File: src/rtl/bb_descrambler.sv
// Receive-side BB descrambler: strips the additive 1 + x^14 + x^15 PRBS bit by bit,
// reseeding on every accepted sof and tracking frame length to flag eof and framing errors.
module bb_descrambler #(
    parameter int          LEN_W    = 16,
    parameter logic [1:15] DEF_INIT = 15'b100101010000000
) (
    input  logic             clk,
    input  logic             reset,
    input  logic [1:15]      initial_state,
    input  logic [LEN_W-1:0] frame_len,
    input  logic             sof,
    input  logic             in_bit,
    input  logic             en,
    output logic             out_bit,
    output logic             descmb_en,
    output logic             eof,
    output logic             frame_err,
    output logic             drop_err
);

    typedef enum logic {
        IDLE,
        RUN
    } state_t;

    state_t           state, state_n;
    logic [1:15]      lfsr, lfsr_n;
    logic [LEN_W-1:0] cnt, cnt_n;
    logic [LEN_W-1:0] len_q, len_n;
    logic [LEN_W-1:0] cnt_inc;
    logic             out_n, valid_n, eof_n, ferr_n, derr_n;
    logic             fb, seed_fb;

    assign fb      = lfsr[14] ^ lfsr[15];
    assign seed_fb = initial_state[14] ^ initial_state[15];
    assign cnt_inc = cnt + 1'b1;

    always_ff @(posedge clk or posedge reset) begin
        if (reset) begin
            state     <= IDLE;
            lfsr      <= DEF_INIT;
            cnt       <= '0;
            len_q     <= '0;
            out_bit   <= 1'b0;
            descmb_en <= 1'b0;
            eof       <= 1'b0;
            frame_err <= 1'b0;
            drop_err  <= 1'b0;
        end else begin
            state     <= state_n;
            lfsr      <= lfsr_n;
            cnt       <= cnt_n;
            len_q     <= len_n;
            out_bit   <= out_n;
            descmb_en <= valid_n;
            eof       <= eof_n;
            frame_err <= ferr_n;
            drop_err  <= derr_n;
        end
    end

    // A sof always wins: in RUN it abandons the current frame (frame_err) and
    // the bit is then treated exactly like a sof seen in IDLE.
    always_comb begin
        state_n = state;
        lfsr_n  = lfsr;
        cnt_n   = cnt;
        len_n   = len_q;
        out_n   = 1'b0;
        valid_n = 1'b0;
        eof_n   = 1'b0;
        ferr_n  = 1'b0;
        derr_n  = 1'b0;
        if (en) begin
            if (sof) begin
                if (state == RUN) begin
                    ferr_n = 1'b1;
                end
                if (frame_len == '0) begin
                    ferr_n  = 1'b1;
                    state_n = IDLE;
                end else begin
                    out_n   = in_bit ^ seed_fb;
                    valid_n = 1'b1;
                    lfsr_n  = {seed_fb, initial_state[1:14]};
                    cnt_n   = {{(LEN_W-1){1'b0}}, 1'b1};
                    len_n   = frame_len;
                    if (frame_len == {{(LEN_W-1){1'b0}}, 1'b1}) begin
                        eof_n   = 1'b1;
                        state_n = IDLE;
                    end else begin
                        state_n = RUN;
                    end
                end
            end else if (state == RUN) begin
                out_n   = in_bit ^ fb;
                valid_n = 1'b1;
                lfsr_n  = {fb, lfsr[1:14]};
                cnt_n   = cnt_inc;
                if (cnt_inc == len_q) begin
                    eof_n   = 1'b1;
                    state_n = IDLE;
                end
            end else begin
                derr_n = 1'b1;
            end
        end
    end

endmodule

File: config.mk
export PLATFORM = asap7
export DESIGN_NAME = bb_descrambler
export DESIGN_NICKNAME = d
export VERILOG_FILES = /design/src/rtl/bb_descrambler.sv
export SDC_FILE = /design/constraint.sdc
export NUM_CORES = 1
export LEC_CHECK = 0
export ABC_AREA = 1
export BUFFER_PORTS_ARGS = -buffer_cell BUFx2_ASAP7_75t_R
export CORE_MARGIN = 2
export CORE_UTILIZATION = 50
export CORNER = TC
export CTS_BUF_LIST = BUFx16f_ASAP7_75t_R
export DETAILED_ROUTE_END_ITERATION = 10
export GPL_ROUTABILITY_DRIVEN = 0
export MAX_ROUTING_LAYER = M5
export PLACE_DENSITY_LB_ADDON = 0.25
export SYNTH_ARGS = -nofsm -noshare
export SYNTH_HDL_FRONTEND = slang
export SYNTH_SLANG_ARGS = --single-unit
File: constraint.sdc
# times in ps, capacitances in fF
create_clock -name clk -period 730 [get_ports clk]
set_input_delay 0 -clock clk [delete_from_list [all_inputs] [get_ports clk]]
set_output_delay 0 -clock clk [all_outputs]
set_load 0.5 [all_outputs]
==> results.json, run 1 <==
{
  "dieArea_um2": 206,
  "whs_ps": 4.22,
  "grt_max_degree": 54,
  "instances_no_fill": 618,
  "wl_m4_um": 68,
  "clkPwrFrac": 0.328,
  "crit_slowest_cell": "DFFASRHQNx1",
  "finalHoldViolations": 0,
  "crit_top_cell": "NOR2x2",
  "slew_headroom": 0.471,
  "core_area_um2": 102,
  "die_h_um": 14.3,
  "die_w_um": 14.3,
  "cts_setup_buffers": 0,
  "clockBufferDepth": 2,
  "final_antenna_net_count": 0,
  "crit_fanout": 8,
  "setup_violations": 0,
  "placed_cell_area_um2": 60.0,
  "vias_per_cell": 6.11,
  "max_stage_delay_ps": 93,
  "cts.sinks": 53,
  "power_density_nw_per_um2": 3910,
  "syn_inst": 406,
  "crit_type": "flop to flop",
  "numCtsBuffers": 5,
  "cts_htree_levels": 2,
  "cp.arrival_ps": 410,
  "fin_setup_tns_ps": 0,
  "port_buffers": 40,
  "required_ps": 750,
  "maxSlewViolCount": 0,
  "grt_pass1_vias": 3593,
  "fin_skew_ps": 4.25,
  "wl_m2_um": 417,
  "final_cell_mix": "BUFx2, NOR2x1, INVx1, DFFASRHQNx1, TIEHIx1",
  "vias": 3776,
  "ctsRootBufferMaster": "BUFx16f",
  "combPwrFrac": 0.315,
  "clkLatencyLatePin_ps": 43,
  "switchingPower_mw": 0.0874,
  "dpl_worst_slack_ps": 341,
  "tightest_slew_ps": 169,
  "wl_m3_um": 485,
  "place_hpwl_um": 738,
  "yosysSeqAreaShare": 0.376,
  "track_usage": 0.0786,
  "cp_num_buf_inv": 1,
  "routed_wl_um": 1010,
  "synth-seq-cells": 53,
  "nets": 579,
  "period_needed_ps": 390,
  "pwr-share-seq": 0.357,
  "finish.utilization": 0.638,
  "cp-end-kind": "flop",
  "post_cts_resized": 0,
  "period_share": 0.534,
  "rsz0062_at_grt": "false",
  "start_util": 0.522,
  "start_kind": "flop",
  "drc": 0,
  "path_delay_family": "simple AND/OR/NAND/NOR gates",
  "dp_cells": 561,
  "fin_ws_ps": 340,
  "clk_pin_slew_ps": 15,
  "dr.pass1.iters": 3,
  "max_freq_mhz": 2560,
  "drv_cap": 0,
  "synth_warnings": 1,
  "switching_share": 0.342,
  "placementRows": 37,
  "power.internal_mw": 0.168,
  "syn_area_um2": 53.5,
  "final_common_cell": "BUFx2",
  "grt_pass1_wl_um": 1690,
  "p_leak_nw": 42.7,
  "drive_above_1_share": 0.261,
  "syn_avg_cell_area_um2": 0.132,
  "drt-initial-drc-count": 99,
  "outcome": "complete, no violations",
  "cts_tree": "built",
  "hold_class": "primary input to asynchronous set/reset pin",
  "cp_cell_sequence": "NOR2x2 -> NAND2x2 -> NOR2x2 -> NAND2x2 -> NOR2x2 -> INVx2 -> NAND2x1 -> XOR2x2 -> NOR2x1 -> NAND2x1 -> NOR2x1 -> OAI21x1",
  "peakVddDrop_v": 0.00167,
  "post_drt_wl_per_cell_um": 1.63,
  "n_antenna_cell": 0,
  "area_delta_synth_final_pct": 22.3,
  "power_mw": 0.256,
  "fin_area_um2": 65.4,
  "boundaryPins": 41,
  "yosys.cell_types.count": 26,
  "grt-ovfl-total": 0
}
## power groups by stage
stage	clock (mW)	sequential, mW	combinational (mW)
floorplan	0	0.0872	0.0743
global placement	0	0.0922	0.0753
detailed placement	0	0.0924	0.0762
CTS	0.0848	0.0913	0.0808
global route	0.0879	0.0921	0.0851
finish	0.0840	0.0912	0.0806
## timing repair
action | CTS | global route
endpoints found under the setup margin | 0 | 0
endpoints found under the hold margin | 33 | 0
hold buffers | 49 | 0
## sequential cells by signal (all words and copies together) (netlist names)
name and cells:
state 1, frame_err 1, cnt 16, len_q 16, lfsr 15, eof 1
descmb_en 1, drop_err 1, out_bit 1
## worst register-to-register path, stage by stage, from the launching register on
cell and delay (ps):
DFFASRHQNx1 93, NOR2x2 43, NAND2x2 28, NOR2x2 28
NAND2x2 35, NOR2x2 24, INVx2 13, NAND2x1 14
XOR2x2 36, NOR2x1 12, NAND2x1 16, NOR2x1 12
OAI21x1 13
## routing by layer
layer / global-route usage / up-vias / share of wire
M2: 0.140 / 2064 / 0.41
M5: 0.0189 / 0 / 0.037
M4: 0.0155 / 23 / 0.067
M6: - / 0 / 0
M3: 0.119 / 163 / 0.48
M7: - / - / 0
M1: - / 1526 / -
## final timing paths
kind | startpoint | to | slack (ps) | depth (start not counted)
max | cnt[0] | state | 340 | 12
min | reset | len_q[1] | 4 | 3
max reg2reg | cnt[0] | state | 340 | 12
min reg2reg | state | drop_err | 65 | 1
max in group asynchronous | reset | lfsr[1] | 646 | 3
min in group clk | in_bit | out_bit | 7 | 3
## cell type report
cell class	count	area (µm²)
Fill cell	562	37.1
Multi-Input combinational cell	275	29.4
Sequential cell	53	20.1
Timing Repair Buffer	94	6.93
Inverter	61	2.70
Tie cell	53	2.32
Tap cell	74	2.16
Clock buffer	5	1.60
Clock inverter	3	0.262
## Yosys cell counts
cell | count | area, µm²
BUFx6f | 2 | 0.292
DFFASRHQNx1 | 53 | 20.1
XNOR2x2 | 4 | 0.642
AND2x2 | 9 | 0.787
AO32x1 | 9 | 1.05
AO22x1 | 5 | 0.656
INVx2 | 1 | 0.0583
OR4x1 | 3 | 0.306
OR3x1 | 16 | 1.40
AOI22x1 | 1 | 0.146
XOR2x2 | 18 | 2.89
BUFx2 | 14 | 1.02
NAND2x1 | 29 | 2.54
OAI22x1 | 2 | 0.292
NOR3x1 | 12 | 1.92
OA21x2 | 1 | 0.102
OAI21x1 | 31 | 3.62
TIEHIx1 | 1 | 0.0437
AO21x1 | 32 | 2.80
INVx1 | 60 | 2.62
NOR2x1 | 72 | 6.30
NAND3x1 | 5 | 0.802
NOR2x2 | 4 | 0.583
AOI21x1 | 17 | 1.98
AND3x1 | 3 | 0.262
NAND2x2 | 2 | 0.292
## cell families (layout without fill, tap and decap cells)
| kind of cell | count (synthesis) | count (layout) | share of synthesized area |
|---|---|---|---|
| and+or+nand+nor | 155 | 155 | 0.284 |
| DFF | 53 | 53 | 0.376 |
| xor gates and xnor gates | 22 | 22 | 0.0660 |
| AOI/OAI and AO/OA | 98 | 98 | 0.199 |
| buffers and inverters | 77 | 163 | 0.0747 |
| other | 1 | 53 | 0.000818 |
No activity file was read; power rests on OpenSTA's default activity.
==> inputs of run 2 (changes only) <==
Settings changed: ABC_AREA 1 to 0.
Clock period 730 ps to 370 ps, I/O delays scaled along.
==> results.json, run 2 <==
{
  "core_area_um2": 86.8,
  "area_delta_synth_final_pct": 29.2,
  "required_ps": 392,
  "port_buffers": 40,
  "numCtsBuffers": 5,
  "track_usage": 0.0804,
  "synthFlopType": "DFFASRHQNx1",
  "dieArea_um2": 184,
  "tightest_slew_ps": 154,
  "setup_violations": 0,
  "n_antenna_cell": 0,
  "crit_top_cell": "AND5x1",
  "outcome": "complete, no violations",
  "cp_cell_sequence": "OR3x1 -> OR5x1 -> OR2x6 -> XNOR2x2 -> AND5x1 -> AND5x1 -> AO32x1",
  "dr.pass1.iters": 3,
  "ys_top_cells_by_count": "DFFASRHQNx1, NAND2x1, OA21x2",
  "yosys.area.top_type": "DFFASRHQNx1",
  "drv_cap": 0,
  "synth_most_common_cell": "DFFASRHQNx1",
  "wl_m4_um": 70,
  "finalHoldViolations": 0,
  "cp.arrival_ps": 381,
  "cp-end-kind": "flop",
  "period_share": 0.971,
  "async_flop_share": 1.00,
  "hold_class": "primary input to asynchronous set/reset pin",
  "clkLatencyLatePin_ps": 42,
  "clk_pin_slew_ps": 14,
  "nets": 501,
  "seqCellArea_um2": 20.1,
  "crit_fanout": 4,
  "crit_slowest_cell": "DFFASRHQNx1",
  "cts_htree_levels": 2,
  "placementRows": 34,
  "fin_setup_tns_ps": 0,
  "multi_input_area_um2": 23.0,
  "wl_m3_um": 460,
  "instances_no_fill": 534,
  "grt-ovfl-total": 0,
  "max_freq_mhz": 2780,
  "synth_top_area_share": 0.440,
  "drive_above_1_share": 0.431,
  "slew_headroom": 0.518,
  "rsz0062_at_grt": "false",
  "peakVddDrop_v": 0.00344,
  "synthTopCellsByArea": "DFFASRHQNx1, OA21x2, NAND2x1",
  "final_antenna_net_count": 0,
  "start_util": 0.526,
  "top_regs": "cnt (16), len_q (16), lfsr (15)",
  "synth_warnings": 1,
  "cts_tree": "built",
  "post_drt_wl_per_cell_um": 1.72,
  "crit_type": "flop to flop",
  "dp_cells": 478,
  "final_cell_mix": "BUFx2, DFFASRHQNx1, TIEHIx1, NAND2x1, OA21x2",
  "yosysSeqAreaShare": 0.440,
  "post_cts_resized": 0,
  "fin_skew_ps": 3.26,
  "vias": 3469,
  "wl_m2_um": 342,
  "grt_pass1_wl_um": 1500,
  "drc": 0,
  "yosys.cell_types.count": 30,
  "synth-seq-cells": 53,
  "start_kind": "flop",
  "grt_pass1_vias": 3286,
  "syn_inst": 316,
  "die_h_um": 13.6,
  "boundaryPins": 41,
  "power_density_nw_per_um2": 8930,
  "die_w_um": 13.6,
  "place_hpwl_um": 651,
  "fillers": 471,
  "drt-initial-drc-count": 84,
  "period_needed_ps": 359,
  "syn_area_um2": 45.7,
  "ctsRootBufferMaster": "BUFx16f",
  "vias_per_cell": 6.50,
  "final_common_cell": "BUFx2",
  "cts.sinks": 53,
  "grt_max_degree": 33,
  "maxSlewViolCount": 0,
  "max_stage_delay_ps": 68,
  "syn_avg_cell_area_um2": 0.144,
  "clockBufferDepth": 2,
  "routed_wl_um": 919,
  "p_leak_nw": 42.9
}
run 2: changes by cell type in the layout (fill, tap and decap cells not counted), sizes merged, moves of 15 or more:
cell | previous run | this run
OA211 | 0 | 15
INV | 64 | 29
NOR2 | 76 | 5
XOR2 | 18 | 1
OA21 | 1 | 32
BUF | 99 | 114
run 2: final timing paths:
path,start,to,slack (ps),depth (start not counted)
worst max-delay path,cnt[1],eof,11,7
worst min-delay path,reset,lfsr[15],0.8,3
worst max register to register,cnt[1],eof,11,7
worst min register to register,lfsr[7],lfsr[7],56,1
max in group asynchronous,reset,cnt[13],256,4
min in group clk,frame_len[11],len_q[11],1,3
run 2: cells by family (layout without fill, tap and decap cells):
logic type | after synthesis | after routing | synth area share
compound gates | 108 | 108 | 0.254
xor+xnor | 16 | 16 | 0.0562
fa+ha+maj | 1 | 1 | 0.00287
buf+inv | 46 | 144 | 0.0588
flops | 53 | 53 | 0.440
other cells | 1 | 53 | 0.000958
simple gates | 91 | 91 | 0.187
run 2: cell type report:
type | count | share of cell area
Clock inverter | 3 | 0.00791
Multi-Input combinational cell | 216 | 0.390
Sequential cell | 53 | 0.341
Timing Repair Buffer | 109 | 0.141
Tie cell | 53 | 0.0393
Inverter | 27 | 0.0208
Tap cell | 68 | 0.0336
Clock buffer | 5 | 0.0272
run 2: timing repair:
action                     in CTS  in global routing
setup endpoints to repair       0                  1
hold endpoints to repair       60                  1
setup buffers                   0                  1
hold buffers                   46                  1
run 2: through the flow:
| step | utilization | cell area (µm²) | hold WS [ps] | worst slack (ps) | power (mW) |
|---|---|---|---|---|---|
| after floorplan | - | 48.1 | 1.63 | -7.37 | 0.324 |
| after global placement | 0.616 | 53.4 | 27.2 | 5.54 | 0.351 |
| after detailed placement | 0.616 | 53.4 | 28.0 | 0.662 | 0.353 |
| after CTS | 0.678 | 58.8 | 0.452 | 1.03 | 0.527 |
| after global routing | 0.680 | 59.0 | 0.980 | 5.87 | 0.543 |
| final | 0.680 | 59.0 | 0.792 | 10.8 | 0.527 |
run 2: where the power goes:
group	internal [mW]	leakage [nW]	switching (mW)	total, mW
Clock	0.0976	2.85	0.0680	0.166
Sequential	0.174	9.22	0.0243	0.198
Combinational	0.0895	30.8	0.0733	0.163
Total	0.361	42.9	0.166	0.527
run 2: metal layers:
metal  vias up  global-route usage  part of all wire
M7           -                   -                 0
M6           0                   -                 0
M5           0              0.0233             0.050
M4          36              0.0166             0.076
M3         157               0.126              0.50
M2        1939               0.134              0.37
M1        1337                   -                 -
run 2: worst max-delay path, delay by kind of cell (launching register included):
kind	cells	cell delay, ps
AO/OA/AOI/OAI	1	28
XOR/XNOR	1	29
flip-flops	1	68
AND/OR/NAND/NOR	5	214
==> inputs of run 3 (changes only) <==
Settings changed: CORE_MARGIN 2 to unset, REMOVE_ABC_BUFFERS set to 1.
==> results.json, run 3 (synthesis results as in run 2) <==
{
  "ctsRootBufferMaster": "BUFx16f",
  "crit_fanout": 5,
  "port_buffers": 40,
  "drv_cap": 0,
  "maxSlewViolCount": 0,
  "seqCellArea_um2": 20.1,
  "final_common_cell": "BUFx2",
  "area_delta_synth_final_pct": 26.9,
  "max_stage_delay_ps": 68,
  "hold_end": "len_q[1]",
  "cp.arrival_ps": 373,
  "slew_headroom": 0.553,
  "routed_wl_um": 869,
  "vias": 3349,
  "drc": 0,
  "reg2reg_from": "cnt[0]",
  "place_hpwl_um": 605,
  "wl_m3_um": 454,
  "hold_depth": 3,
  "drive_above_1_share": 0.417,
  "hold_start": "frame_len[1]",
  "cp_cell_sequence": "OR3x1 -> OR5x1 -> BUFx3 -> AO31x2 -> OAI21x1 -> AND5x1 -> AND5x1 -> AO32x1",
  "post_drt_wl_per_cell_um": 1.65,
  "clk_pin_slew_ps": 15,
  "period_share": 0.952,
  "vias_per_cell": 6.37,
  "p_leak_nw": 41.8,
  "period_needed_ps": 352,
  "cp_num_buf_inv": 1,
  "reg2reg_setup_slack_ps": 18,
  "required_ps": 391,
  "wl_m2_um": 319,
  "r2r_end": "eof",
  "crit_type": "flop to flop",
  "cts.sinks": 53,
  "fin_skew_ps": 4.16,
  "final_antenna_net_count": 0,
  "cts_tree": "built",
  "placementRows": 35,
  "cp-end-kind": "flop",
  "start_util": 0.508,
  "multi_input_area_um2": 22.8,
  "clockBufferDepth": 2,
  "drt-initial-drc-count": 103,
  "grt_max_degree": 33,
  "peakVddDrop_v": 0.00305,
  "hold_class": "primary input to flop",
  "power_density_nw_per_um2": 9050,
  "die_h_um": 11.6,
  "crit_slowest_cell": "DFFASRHQNx1",
  "grt-ovfl-total": 0,
  "core_area_um2": 89.8,
  "max_freq_mhz": 2840,
  "final_cell_mix": "BUFx2, DFFASRHQNx1, TIEHIx1, NAND2x1, OA21x2",
  "fillers": 487,
  "cts_setup_buffers": 0,
  "grt_pass1_wl_um": 1490,
  "die_w_um": 11.6,
  "outcome": "complete, no violations",
  "crit_top_cell": "AND5x1",
  "nets": 491,
  "whs_ps": 0.0463,
  "dieArea_um2": 134,
  "grt_pass1_vias": 3235,
  "top_regs": "cnt (16), len_q (16), lfsr (15)",
  "rr_worst_depth": 8,
  "track_usage": 0.109,
  "setup_violations": 0,
  "clkLatencyLatePin_ps": 43,
  "wl_m4_um": 63,
  "finalHoldViolations": 0,
  "cts_htree_levels": 2,
  "numCtsBuffers": 5,
  "path_delay_family": "simple AND/OR/NAND/NOR gates",
  "boundaryPins": 41,
  "rsz0062_at_grt": "false",
  "dr.pass1.iters": 4,
  "start_kind": "flop",
  "power_mw": 0.524,
  "tightest_slew_ps": 143,
  "n_antenna_cell": 0
}
-- run 3: metal layers --
layer | track usage | part of all wire
M5 | 0.0271 | 0.037
M2 | 0.186 | 0.37
M6 | - | 0
M3 | 0.177 | 0.52
M4 | 0.0166 | 0.072
M7 | - | 0
-- run 3: report_power, final --
part	total, mW	switching (mW)	internal, mW
Combinational	0.161	0.0729	0.0886
Sequential	0.197	0.0233	0.174
Clock	0.165	0.0677	0.0977
-- run 3: worst max path at each step --
stage / cells after the start / endpoint / start / slack (ps)
after floorplan: 8 / lfsr[10] / frame_len[7] / -62
after global placement: 8 / eof / cnt[0] / 18
after detailed placement: 8 / eof / cnt[0] / 17
after CTS: 8 / eof / cnt[0] / 21
after global routing: 8 / eof / cnt[0] / 12
final: 8 / eof / cnt[0] / 18
-- run 3: worst reg2reg max path: cells and delay by family, from the launching register on --
kind,cells,stage delay [ps]
simple gates,4,173
flops,1,68
compound gates,3,63
buf+inv,1,27
-- run 3: timing repair --
item                      4_1_cts  5_1_grt
gates resized for setup         0        0
hold endpoints to repair       56        0
hold buffers                   37        0
-- run 3: stage by stage --
stage	worst slack (ps)	util	instance area (µm²)	setup TNS (ps)	std cells
2_1_floorplan	-62.1	-	46.5	-1150	349
3_3_place_gp	18.0	0.594	53.3	0	481
3_5_place_dp	16.7	0.594	53.3	0	481
4_1_cts	20.9	0.645	57.9	0	526
5_1_grt	11.9	0.645	57.9	0	526
6_report	17.9	0.645	57.9	0	526
-- run 3: cell type report --
cell class	count	area share
clock buffers	5	0.0277
clock inverters	3	0.00453
inverters	27	0.0211
multi-input cells	216	0.394
flip-flops and latches	53	0.347
well taps	70	0.0352
tie cells	53	0.0400
repair buffers	99	0.130
